$ cat src/rtl/map_update_ctrl_pkg.sv
// Shared types and constants for the maze map update controller and the tile decoder.
package map_update_ctrl_pkg;

  typedef enum logic [2:0] {
    IDLE,
    A_ACK,
    D_WAIT,
    D_ACK,
    COMMIT
  } state_t;

  localparam int NUM_CELLS_DEF = 20;
  localparam int MAP_W_DEF     = 8 * (NUM_CELLS_DEF + 1);

  localparam int ROBOT_IDX      = 0;
  localparam int FIRST_CELL_IDX = 1;

  localparam logic [7:0] ROBOT_DEFAULT       = 8'h13;
  localparam logic [7:0] CELL_DEFAULT_CORNER = 8'h3F;
  localparam logic [7:0] CELL_DEFAULT        = 8'h0F;

  // Every fourth cell starts walled on all sides; the rest start with two walls.
  function automatic logic [7:0] default_byte(input int idx);
    if (idx == ROBOT_IDX) return ROBOT_DEFAULT;
    return ((idx % 4) == 0) ? CELL_DEFAULT_CORNER : CELL_DEFAULT;
  endfunction

  function automatic logic [MAP_W_DEF-1:0] default_map_fn();
    logic [MAP_W_DEF-1:0] m;
    m = '0;
    for (int k = ROBOT_IDX; k <= NUM_CELLS_DEF; k++) begin
      m[MAP_W_DEF-1-8*k -: 8] = default_byte(k);
    end
    return m;
  endfunction

  localparam logic [MAP_W_DEF-1:0] DEFAULT_MAP = default_map_fn();

endpackage

$ cat src/rtl/map_update_ctrl_sync_2ff.sv
// Two-flop synchronizer for the MCU request line.
module sync_2ff (
  input  logic clk,
  input  logic rst_n,
  input  logic d,
  output logic q
);

  logic meta;

  always_ff @(posedge clk or negedge rst_n) begin
    if (!rst_n) begin
      meta <= 1'b0;
      q    <= 1'b0;
    end else begin
      meta <= d;
      q    <= meta;
    end
  end

endmodule

$ cat src/rtl/map_update_ctrl.sv
// Map update controller: receives address/data packets from the radio MCU and swaps them into the live map during blanking.
// Optional packet timeout in D_WAIT is built when MAP_UPDATE_TIMEOUT_EN is defined.
module map_update_ctrl
  import map_update_ctrl_pkg::*;
#(
  parameter int NUM_CELLS      = NUM_CELLS_DEF,
  parameter int MAP_W          = 8 * (NUM_CELLS + 1),
  parameter int TIMEOUT_CYCLES = 2500000
) (
  input  logic             CLOCK,
  input  logic             RESET_N,
  input  logic             REQ_IN,
  input  logic [7:0]       DATA_IN,
  input  logic             V_BLANK,
  output logic             ACK_OUT,
  output logic [MAP_W-1:0] MAP,
  output logic             UPDATE_PENDING,
  output logic             FRAME_SWAP,
  output logic [7:0]       ERR_COUNT
);

  function automatic logic [MAP_W-1:0] build_map();
    logic [MAP_W-1:0] m;
    m = '0;
    m[MAP_W-1 -: 8] = default_byte(ROBOT_IDX);
    for (int k = FIRST_CELL_IDX; k <= NUM_CELLS; k++) begin
      m[MAP_W-1-8*k -: 8] = default_byte(k);
    end
    return m;
  endfunction

  localparam logic [MAP_W-1:0] DEF_MAP   = build_map();
  localparam logic [7:0]       LAST_CELL = 8'(NUM_CELLS);

  state_t           state;
  logic             req_s;
  logic [7:0]       addr;
  logic [7:0]       data;
  logic [MAP_W-1:0] shadow;
  logic             swap_now;
  logic             commit_ok;
  logic             commit_bad;
  logic             tmo_hit;

  sync_2ff u_sync (
    .clk   (CLOCK),
    .rst_n (RESET_N),
    .d     (REQ_IN),
    .q     (req_s)
  );

  assign swap_now   = V_BLANK && UPDATE_PENDING;
  assign commit_ok  = (state == COMMIT) && (addr <= LAST_CELL);
  assign commit_bad = (state == COMMIT) && (addr > LAST_CELL);

`ifdef MAP_UPDATE_TIMEOUT_EN
  localparam int TMO_W = $clog2(TIMEOUT_CYCLES + 1);
  logic [TMO_W-1:0] tmo_cnt;

  assign tmo_hit = (state == D_WAIT) && !req_s && (tmo_cnt == TMO_W'(TIMEOUT_CYCLES - 1));

  always_ff @(posedge CLOCK or negedge RESET_N) begin
    if (!RESET_N) begin
      tmo_cnt <= '0;
    end else if (state != D_WAIT) begin
      tmo_cnt <= '0;
    end else if (!req_s) begin
      tmo_cnt <= tmo_cnt + TMO_W'(1);
    end
  end
`else
  assign tmo_hit = 1'b0;
`endif

  always_ff @(posedge CLOCK or negedge RESET_N) begin
    if (!RESET_N) begin
      state   <= IDLE;
      ACK_OUT <= 1'b0;
      addr    <= 8'h00;
      data    <= 8'h00;
    end else begin
      case (state)
        IDLE: if (req_s) begin
          addr    <= DATA_IN;
          state   <= A_ACK;
          ACK_OUT <= 1'b1;
        end
        A_ACK: if (!req_s) begin
          state   <= D_WAIT;
          ACK_OUT <= 1'b0;
        end
        D_WAIT: begin
          if (req_s) begin
            data    <= DATA_IN;
            state   <= D_ACK;
            ACK_OUT <= 1'b1;
          end else if (tmo_hit) begin
            state <= IDLE;
          end
        end
        D_ACK: if (!req_s) begin
          state   <= COMMIT;
          ACK_OUT <= 1'b0;
        end
        COMMIT: state <= IDLE;
        default: begin
          state   <= IDLE;
          ACK_OUT <= 1'b0;
        end
      endcase
    end
  end

  // A swap coinciding with a commit takes the old shadow, so pending must stay set for the new byte.
  always_ff @(posedge CLOCK or negedge RESET_N) begin
    if (!RESET_N) begin
      shadow         <= DEF_MAP;
      MAP            <= DEF_MAP;
      UPDATE_PENDING <= 1'b0;
      FRAME_SWAP     <= 1'b0;
      ERR_COUNT      <= 8'h00;
    end else begin
      FRAME_SWAP <= swap_now;
      if (swap_now) MAP <= shadow;
      if (commit_ok) begin
        for (int k = 0; k <= NUM_CELLS; k++) begin
          if (addr == k[7:0]) shadow[MAP_W-1-8*k -: 8] <= data;
        end
      end
      if (commit_ok) UPDATE_PENDING <= 1'b1;
      else if (swap_now) UPDATE_PENDING <= 1'b0;
      if ((commit_bad || tmo_hit) && (ERR_COUNT != 8'hFF)) ERR_COUNT <= ERR_COUNT + 8'd1;
    end
  end

endmodule
$ cat config.mk
export PLATFORM = asap7
export DESIGN_NAME = map_update_ctrl
export DESIGN_NICKNAME = d
export VERILOG_FILES = /design/src/rtl/map_update_ctrl_pkg.sv /design/src/rtl/map_update_ctrl_sync_2ff.sv /design/src/rtl/map_update_ctrl.sv
export SDC_FILE = /design/constraint.sdc
export NUM_CORES = 1
export LEC_CHECK = 0
export BUFFER_PORTS_ARGS = -buffer_cell BUFx2_ASAP7_75t_R
export CAP_MARGIN = 25
export CORE_MARGIN = 1.5
export CORE_UTILIZATION = 50
export CORNER = TC
export DETAILED_ROUTE_END_ITERATION = 10
export PLACE_DENSITY = 0.81
export SKIP_LAST_GASP = 1
export SYNTH_ARGS = -nofsm -noshare
export SYNTH_HDL_FRONTEND = slang
export SYNTH_HIERARCHICAL = 1
export SYNTH_MINIMUM_KEEP_SIZE = 0
export SYNTH_SLANG_ARGS = --single-unit
$ cat constraint.sdc
# times in ps, capacitances in fF
create_clock -name CLOCK -period 501 [get_ports CLOCK]
set_clock_uncertainty 20 [all_clocks]
set_input_delay 75.15 -clock CLOCK [delete_from_list [all_inputs] [get_ports CLOCK]]
set_output_delay 75.15 -clock CLOCK [all_outputs]
set_load 2 [all_outputs]
==> flow_metrics.py, run 1 <==
metrics = {
    "yosys": {
        "synth_area_leaders": "DFFASRHQNx1, AOI21x1, OA21x2",
        "yosysTopAreaCell": "DFFASRHQNx1",
        "syn_area_per_cell_sq_um": 0.161,
        "syn_inst": 1455,
        "synth_top_area_share_pct": 59.4,
        "synth-async-reset-ratio_pct": 100,
        "ys_ff_latch": 368,
        "ys.flop_type": "DFFASRHQNx1",
        "netlist_area_sq_um": 235,
        "ys_types": 31,
        "yosys_warnings": 33,
        "ys_seq_area_share_pct": 59.4,
    },
    "sta": {
        "final.min_clock_period_ps": 371,
        "slew_viol_final": 0,
        "setup_viol": 0,
        "worstMarginPinSlew_ps": 226,
        "slew_headroom_pct": 29.4,
        "fin_crit_sh_pct": 74.0,
        "setup_tns_ps": 0,
        "hold_viol_final": 0,
        "rsz0062_at_grt": "no",
        "max_freq_mhz": 2700,
    },
    "flow_run": {
        "cap_viol_max_count": 0,
    },
    "cells_and_area": {
        "nFillCells": 2207,
        "syn_to_final_growth_pct": 17.4,
        "layout_common_cells": "DFFASRHQNx1, TIEHIx1, BUFx2",
        "nets": 2013,
        "final_util_pct": 59.7,
        "n_antenna_cell": 0,
        "layout-drive-gt1-share_pct": 31.1,
    },
    "global_route": {
        "grt_max_degree": 72,
        "m2_usage_pct": 22.6,
        "m3_usage_pct": 19.2,
        "grt.busiest_layer": "M2",
        "grtUsagem4_pct": 2.74,
        "grtUsageTotal_pct": 9.41,
        "grt_pass1_wl_um": 7500,
        "grt-ovfl-total": 0,
        "grt_pass1_vias": 13375,
    },
    "critical_path": {
        "worstPathCellList": "AND4x2 -> AND3x1 -> NAND2x1 -> NAND2x1 -> OA21x2",
        "endpoint_kind": "register",
        "critPathMaxFanout": 14,
        "worst_path_most_repeated_cell": "NAND2x1",
        "cp_slowest_cell": "DFFASRHQNx1",
        "required_ps": 548,
        "path_class": "reg -> reg",
        "max_stage_delay_ps": 86,
        "start_kind": "register",
        "arrival_ps": 418,
    },
    "routing": {
        "wl_um": 4860,
        "drtAntennaViolNets": 0,
        "drt_iter0_drc": 347,
        "wl_per_cell_um": 2.24,
        "num_vias": 15022,
        "drc": 0,
        "first_pass_iters": 4,
        "via_per_inst": 6.92,
    },
    "power": {
        "irDropWorstVdd_v": 0.00620,
        "power_density_mw_per_mm2": 10800,
        "p_leak_nw": 192,
    },
    "cts": {
        "h-tree-depth": 1,
        "cts_tree": "built",
        "clockBufferDepth": 3,
        "root_buffer": "BUFx8",
        "clkTransAtPathRegs_ps": 18,
        "clock_sinks": 368,
        "hold_buffers": 16,
        "clock_latency_ps": 92,
        "cts_resized": 0,
        "cts-buffers-inserted": 20,
        "postCtsSetupRepairBufs": 0,
    },
    "placed_design": {
        "port_buffers": 190,
        "gp_congestion": 0.562,
        "dp_hpwl_um": 3520,
    },
    "outcome": {
        "status": "completed",
    },
    "die": {
        "ios": 191,
        "core_area_sq_um": 462,
        "dieArea_sq_um": 609,
        "fp.dieH_um": 24.7,
        "die_w_um": 24.7,
        "start_util_pct": 50.8,
        "rows": 79,
    },
    "min_path": {
        "hold_path_class": "in -> reg",
    },
}
==> per-layer routing <==
layer	up-vias	wire, um
M7	-	0
M6	0	7
M5	2	124
M4	138	609
M3	1060	2430
M2	8514	1690
M1	5308	-
==> critical path: cells and delay by family, from the launching register on <==
kind            cells  cell delay [ps]
flops               1               86
simple gates        4              210
compound gates      1               25
==> registers in the layout, indices dropped and copies added (netlist names) <==
name,count
shadow,168
state,3
MAP,168
data,8
u_sync/q,1
u_sync/meta,1
UPDATE_PENDING,1
addr,8
ERR_COUNT,8
ACK_OUT,1
FRAME_SWAP,1
==> stage by stage <==
stage	setup slack (ps)	cell area, sq um	std cells	power, mW	hold WS (ps)
CTS	136	275	2169	2.98	0.630
detailed placement	146	266	2118	2.38	32.1
finish	130	276	2172	2.96	5.11
global route	121	276	2172	3.07	0.577
global placement	153	266	2118	2.37	31.8
floorplan	204	251	1821	2.01	28.5
==> synthesized netlist by cell type, drive strengths merged, types with 2 or more instances <==
| master | count |
|---|---|
| AND2 | 160 |
| AND3 | 42 |
| AND4 | 8 |
| AND5 | 5 |
| AO21 | 18 |
| AOI21 | 164 |
| BUF | 81 |
| DFFASRHQN | 368 |
| INV | 190 |
| NAND2 | 189 |
| NAND3 | 2 |
| NOR2 | 20 |
| OA21 | 173 |
| OR3 | 7 |
| OR4 | 8 |
| OR5 | 7 |
| TIEHI | 2 |
| XNOR2 | 6 |
==> path summary, 6_finish.rpt <==
kind	startpoint	endpoint	slack, ps	cells after the start
setup reg to reg	addr[7]	shadow[158]	130	5
hold / removal	V_BLANK	UPDATE_PENDING	5	4
setup / recovery	addr[7]	shadow[158]	130	5
min in group asynchronous	RESET_N	shadow[20]	10	3
max in group asynchronous	RESET_N	MAP[114]	247	4
hold reg to reg	u_sync/meta	u_sync/q	26	1
==> area by class of cell <==
type | count | area, sq um | area share (%)
Inverter | 190 | 8.37 | 3.04
Sequential cell | 368 | 140 | 50.6
Timing Repair Buffer | 239 | 18.5 | 6.71
Tap cell | 158 | 4.61 | 1.67
Tie cell | 368 | 16.1 | 5.84
Multi-Input combinational cell | 814 | 80.6 | 29.2
Clock inverter | 7 | 0.816 | 0.296
Clock buffer | 28 | 7.28 | 2.64
==> power by group <==
part	total (mW)	switching [mW]	leakage, nW	internal, mW
Clock	0.604	0.295	11.9	0.309
Sequential	1.27	0.188	58.1	1.09
Combinational	1.09	0.581	122	0.506
==> cells by family after synthesis <==
family,share of synthesized area (%)
simple gates,17.3
other cells,0.0373
flops,59.4
buf+inv,6.25
xor+xnor,0.410
compound gates,16.5
fa+ha+maj,0.0559
(Power assumes the default switching activity.)
==> run 2: changes to the inputs <==
--- a/config.mk
+++ b/config.mk
@@ -5,6 +5,7 @@
 export SDC_FILE = /design/constraint.sdc
 export NUM_CORES = 1
 export LEC_CHECK = 0
+export ABC_AREA = 1
 export BUFFER_PORTS_ARGS = -buffer_cell BUFx2_ASAP7_75t_R
 export CAP_MARGIN = 25
 export CORE_MARGIN = 1.5
==> constraint.sdc (replaced) <==
# times in ps, capacitances in fF
create_clock -name CLOCK -period 385 [get_ports CLOCK]
set_clock_uncertainty 20 [all_clocks]
set_input_delay 57.75 -clock CLOCK [delete_from_list [all_inputs] [get_ports CLOCK]]
set_output_delay 57.75 -clock CLOCK [all_outputs]
set_load 2 [all_outputs]
==> run 2 against run 1 <==
- sequential share of layout area is 3.4 points lower
- setup slack worse by 110 ps
- utilization is 0.14 points lower
==> flow_metrics.py, run 2 <==
metrics = {
    "cells_and_area": {
        "final_cells": 2442,
        "nets": 2278,
        "n_antenna_cell": 0,
        "finalInstanceArea_sq_um": 295,
        "nFillCells": 2469,
        "syn_to_final_growth_pct": 17.3,
        "layout_common_cells": "DFFASRHQNx1, TIEHIx1, NOR2x1",
        "layout-drive-gt1-share_pct": 18.2,
        "top_regs": "MAP x168, shadow x168",
    },
    "sta": {
        "slew_viol_final": 0,
        "max_freq_mhz": 2750,
        "rsz0062_at_grt": "no",
        "worstMarginPinSlew_ps": 246,
        "setup_viol": 0,
        "fin_crit_sh_pct": 94.4,
        "final.min_clock_period_ps": 363,
        "hold_viol_final": 0,
        "setup_tns_ps": 0,
        "slew_headroom_pct": 23.0,
    },
    "routing": {
        "wl_per_cell_um": 2.07,
        "drtAntennaViolNets": 0,
        "drc": 0,
        "wl_um": 5060,
        "via_per_inst": 6.53,
        "first_pass_iters": 4,
        "drt_iter0_drc": 415,
        "num_vias": 15940,
    },
    "critical_path": {
        "cp_slowest_cell": "DFFASRHQNx1",
        "r2r_cells": 10,
        "worstPathCellList": "BUFx3 -> AOI21x1 -> INVx1 -> NAND2x1 -> INVx2 -> OAI21x1 -> NOR2x2 -> BUFx6f -> AOI21x1 -> NOR2x2",
        "endpoint_kind": "register",
        "required_ps": 446,
        "critPathMaxFanout": 24,
        "max_stage_delay_ps": 84,
        "crit_start": "addr[2]",
        "cp_top_family": "buffers and inverters",
        "arrival_ps": 424,
        "start_kind": "register",
        "worstReg2RegStart": "addr[2]",
        "path_class": "reg -> reg",
        "r2r_setup_slack_ps": 22,
        "path_buf_inv": 4,
        "rr_endpoint": "shadow[44]",
    },
    "yosys": {
        "synth_xor_area_share_pct": 0.509,
        "yosysTopAreaCell": "DFFASRHQNx1",
        "synth-async-reset-ratio_pct": 100,
        "yosys-top-cells-count": "DFFASRHQNx1, NOR2x1, INVx1",
        "yosys_warnings": 33,
        "synth_top_area_share_pct": 55.4,
        "ys.flop_type": "DFFASRHQNx1",
        "syn_inst": 1688,
        "synth_comb_area_leader": "simple AND/OR/NAND/NOR gates",
        "ys_seq_area_share_pct": 55.4,
        "yosysMostFrequentCell": "DFFASRHQNx1",
        "syn_area_per_cell_sq_um": 0.149,
        "netlist_area_sq_um": 252,
        "synthSimpleGateAreaFrac_pct": 20.6,
        "synth_compound_area_share_pct": 14.7,
        "synth_area_leaders": "DFFASRHQNx1, NOR2x1, AO21x1",
        "synthAdderAreaFrac_pct": 0,
        "ys_ff_latch": 368,
        "ys_types": 30,
    },
    "placed_design": {
        "port_buffers": 190,
        "dp.cells": 2381,
        "gp_congestion": 0.562,
        "place_area_sq_um": 285,
        "dp_hpwl_um": 3640,
    },
    "power": {
        "power_density_mw_per_mm2": 13300,
        "irDropWorstVdd_v": 0.00557,
        "p_leak_nw": 189,
    },
    "die": {
        "dieArea_sq_um": 647,
        "die_w_um": 25.4,
        "core_area_sq_um": 496,
        "fp.dieH_um": 25.4,
        "start_util_pct": 50.8,
        "rows": 82,
        "ios": 191,
    },
    "cts": {
        "postCtsSetupRepairBufs": 0,
        "cts-buffers-inserted": 21,
        "clock_sinks": 368,
        "h-tree-depth": 1,
        "clockBufferDepth": 3,
        "root_buffer": "BUFx8",
        "cts_tree": "built",
        "clock_latency_ps": 92,
        "clkTransAtPathRegs_ps": 16,
    },
    "min_path": {
        "hold_end": "data[7]",
        "hold_depth": 4,
        "hold_path_class": "in -> reg",
        "hp-start": "DATA_IN[7]",
    },
    "global_route": {
        "grt.busiest_layer": "M2",
        "grtUsagem4_pct": 1.95,
        "grt_pass1_vias": 14911,
        "grtUsageTotal_pct": 9.40,
        "grt-ovfl-total": 0,
        "m2_usage_pct": 22.5,
        "grt_max_degree": 53,
        "m3_usage_pct": 20.0,
        "grt_pass1_wl_um": 8010,
    },
    "outcome": {
        "status": "completed",
    },
    "flow_run": {
        "cap_viol_max_count": 0,
    },
}
[run 2: cells by family after synthesis]
group,after synthesis
compound gates,376
xor+xnor,8
simple gates,526
buf+inv,408
other cells,2
flops,368
[run 2: repair_timing]
action | 4_1_cts | 5_1_grt
hold buffers | 26 | 0
endpoints found under the hold margin | 87 | 0
gates resized for setup | 0 | 0
[run 2: metrics by stage]
| stage | power, mW | hold WS [ps] | setup slack [ps] | util, % |
|---|---|---|---|---|
| finish | 3.94 | 4.86 | 21.6 | 59.6 |
| global route | 4.08 | 0.304 | 17.2 | 59.6 |
| CTS | 3.97 | 0.335 | 28.9 | 59.6 |
| detailed placement | 3.17 | 32.0 | 32.4 | 57.5 |
| global placement | 3.16 | 32.2 | 35.8 | 57.5 |
| floorplan | 2.66 | 11.1 | 59.6 | - |
[run 2: final cells by class]
type	instances	area, sq um	share of cell area, %
Inverter	323	14.3	4.85
Timing Repair Buffer	274	22.3	7.53
Tie cell	368	16.1	5.45
Tap cell	164	4.78	1.62
Clock buffer	27	7.20	2.44
Sequential cell	368	140	47.2
Clock inverter	8	0.919	0.311
Multi-Input combinational cell	910	90.4	30.6
[run 2: worst max-delay path by stage]
stage / end / depth (start not counted)
floorplan: shadow[165] / 9
global placement: shadow[61] / 9
detailed placement: shadow[61] / 9
CTS: shadow[96] / 6
global route: shadow[61] / 9
finish: shadow[44] / 10
[run 2: power by group]
part	total [mW]	internal (mW)	switching (mW)	leakage, nW
sequential	1.61	1.36	0.248	57.7
clock	0.793	0.402	0.392	12.0
combinational	1.53	0.659	0.875	120
[run 2: metal layers]
metal | share of wire (%) | wire (um)
M7 | 0 | 0
M6 | 0 | 0
M3 | 52 | 2620
M2 | 35 | 1800
M4 | 10 | 531
M5 | 2.2 | 112
[run 2: worst min-delay path, stage by stage]
cell	delay (ps)
BUFx2	15
BUFx2	17
BUFx2	19
AO21x1	20
==> run 3: changes to the inputs <==
--- a/config.mk
+++ b/config.mk
@@ -5,7 +5,6 @@
 export SDC_FILE = /design/constraint.sdc
 export NUM_CORES = 1
 export LEC_CHECK = 0
-export ABC_AREA = 1
 export BUFFER_PORTS_ARGS = -buffer_cell BUFx2_ASAP7_75t_R
 export CAP_MARGIN = 25
 export CORE_MARGIN = 1.5
@@ -14,6 +13,7 @@
 export DETAILED_ROUTE_END_ITERATION = 10
 export PLACE_DENSITY = 0.81
 export SKIP_LAST_GASP = 1
+export SLEW_MARGIN = 0
 export SYNTH_ARGS = -nofsm -noshare
 export SYNTH_HDL_FRONTEND = slang
 export SYNTH_HIERARCHICAL = 1
==> run 3 against run 2 <==
- utilization is 0.39 points higher
- clock power is 1% lower
- design area is 6.3% lower
- cell count is 11% lower
- fmax is 7.7% higher
- routed wire length is 2.3% lower
- critical endpoint is now shadow[73]
- highest routed layer is now M7
==> flow_metrics.py, run 3 (synthesis gave the netlist of run 1 again) <==
metrics = {
    "cts": {
        "cts-buffers-inserted": 20,
        "clkTransAtPathRegs_ps": 19,
        "cts_tree": "built",
        "clock_latency_ps": 91,
        "root_buffer": "BUFx8",
        "clock_sinks": 368,
        "clockBufferDepth": 3,
        "h-tree-depth": 1,
    },
    "routing": {
        "first_pass_iters": 4,
        "via_per_inst": 6.92,
        "drt_iter0_drc": 482,
        "drc": 0,
        "wl_um": 4950,
        "num_vias": 15075,
        "drtAntennaViolNets": 0,
        "wl_per_cell_um": 2.27,
    },
    "critical_path": {
        "required_ps": 432,
        "cp_slowest_cell": "DFFASRHQNx1",
        "worstReg2RegStart": "addr[4]",
        "r2r_setup_slack_ps": 48,
        "arrival_ps": 384,
        "start_kind": "register",
        "max_stage_delay_ps": 81,
        "path_buf_inv": 1,
        "cp_top_family": "simple AND/OR/NAND/NOR gates",
        "critPathMaxFanout": 8,
        "worstPathCellList": "INVx1 -> OR5x1 -> OR4x1 -> AND2x2 -> AOI21x1",
        "rr_endpoint": "shadow[73]",
        "r2r_cells": 5,
        "endpoint_kind": "register",
        "path_class": "reg -> reg",
    },
    "placed_design": {
        "dp_hpwl_um": 3550,
        "place_worst_setup_slack_ps": 58.0,
        "gp_congestion": 0.554,
        "place_area_sq_um": 267,
        "port_buffers": 190,
    },
    "outcome": {
        "status": "completed",
    },
    "cells_and_area": {
        "layout-drive-gt1-share_pct": 31.4,
        "syn_to_final_growth_pct": 17.9,
        "n_antenna_cell": 0,
        "finalInstanceArea_sq_um": 277,
        "multi_input_area_sq_um": 80.6,
        "top_regs": "MAP x168, shadow x168",
        "nets": 2022,
        "layout_common_cells": "DFFASRHQNx1, TIEHIx1, BUFx2",
        "nFillCells": 2250,
        "regArea_sq_um": 140,
    },
    "sta": {
        "final.min_clock_period_ps": 337,
        "slew_headroom_pct": 18.2,
        "slew_viol_final": 0,
        "rsz0062_at_grt": "no",
        "setup_tns_ps": 0,
        "hold_viol_final": 0,
        "worstMarginPinSlew_ps": 262,
        "fin_crit_sh_pct": 87.6,
        "max_freq_mhz": 2960,
        "layout_setup_ws_ps": 47.7,
        "setup_viol": 0,
    },
    "die": {
        "ios": 191,
        "core_area_sq_um": 462,
        "rows": 79,
        "start_util_pct": 50.8,
        "dieArea_sq_um": 609,
        "fp.dieH_um": 24.7,
        "die_w_um": 24.7,
    },
    "power": {
        "internal-power_mw": 2.48,
        "power_density_mw_per_mm2": 14000,
        "p_clk_share_pct": 20.3,
        "p_leak_nw": 194,
        "switching_share_pct": 35.8,
        "p_switching_mw": 1.38,
        "irDropWorstVdd_v": 0.00827,
        "seqPwrFrac_pct": 41.7,
        "power.total_mw": 3.86,
        "combPwrFrac_pct": 38.0,
    },
    "global_route": {
        "grtUsageTotal_pct": 9.62,
        "grt-ovfl-total": 0,
        "grt_pass1_wl_um": 7710,
        "grt_pass1_vias": 13567,
        "grt_max_degree": 94,
    },
    "min_path": {
        "hold_end": "data[7]",
        "hp-start": "DATA_IN[7]",
        "hold_path_class": "in -> reg",
        "hold_depth": 4,
    },
    "flow_run": {
        "cap_viol_max_count": 0,
    },
}
run 3: how the worst max path moves through the flow:
stage            start           to  slack [ps]  cells past startpoint
2_1_floorplan  addr[4]   shadow[80]          88                      5
3_3_place_gp   addr[4]   shadow[75]          63                      5
3_5_place_dp   addr[7]  shadow[158]          58                      5
4_1_cts        addr[7]  shadow[158]          54                      5
5_1_grt        addr[1]  shadow[150]          41                      5
6_report       addr[4]   shadow[73]          48                      5
run 3: layer usage:
| layer | wire length [um] | GRT usage [%] | part of all wire (%) |
|---|---|---|---|
| M5 | 139 | 1.65 | 2.8 |
| M4 | 569 | 2.31 | 12 |
| M2 | 1760 | 23.7 | 36 |
| M7 | 3 | 0 | 0.061 |
| M3 | 2470 | 19.6 | 50 |
| M6 | 2 | 0 | 0.040 |
run 3: final cells by class:
class                   instances  share of cell area (%)
flip-flops and latches        368                    50.4
multi-input cells             814                    29.1
repair buffers                248                    7.15
tie cells                     368                    5.81
inverters                     190                    3.02
clock buffers                  27                    2.56
well taps                     158                    1.66
clock inverters                 7                   0.311
run 3: worst reg2reg max path: stages (launching register included):
cell,delay (ps)
DFFASRHQNx1,81
INVx1,41
OR5x1,59
OR4x1,63
AND2x2,35
AOI21x1,13
run 3: power groups by stage:
stage          Sequential, mW  Combinational [mW]  Clock [mW]
2_1_floorplan            1.57                1.05           0
3_3_place_gp             1.63                1.46           0
3_5_place_dp             1.63                1.47           0
4_1_cts                  1.61                1.49       0.790
5_1_grt                  1.63                1.55       0.822
6_report                 1.61                1.47       0.784
run 3: per-stage QoR:
stage               util [%]  hold slack (ps)  instances
finish                  59.9             4.09       2180
global route            59.9           0.0401       2180
CTS                     59.9             3.07       2180
detailed placement      57.8             31.8       2119
global placement        57.8             31.9       2119
floorplan                  -             11.1       1821
run 3: what timing repair did:
| item | CTS | global route |
|---|---|---|
| endpoints found under the hold margin | 67 | 0 |
| hold buffers | 27 | 0 |
| setup buffers | 0 | 0 |
| setup endpoints to repair | 0 | 0 |
| gates resized for setup | 0 | 0 |
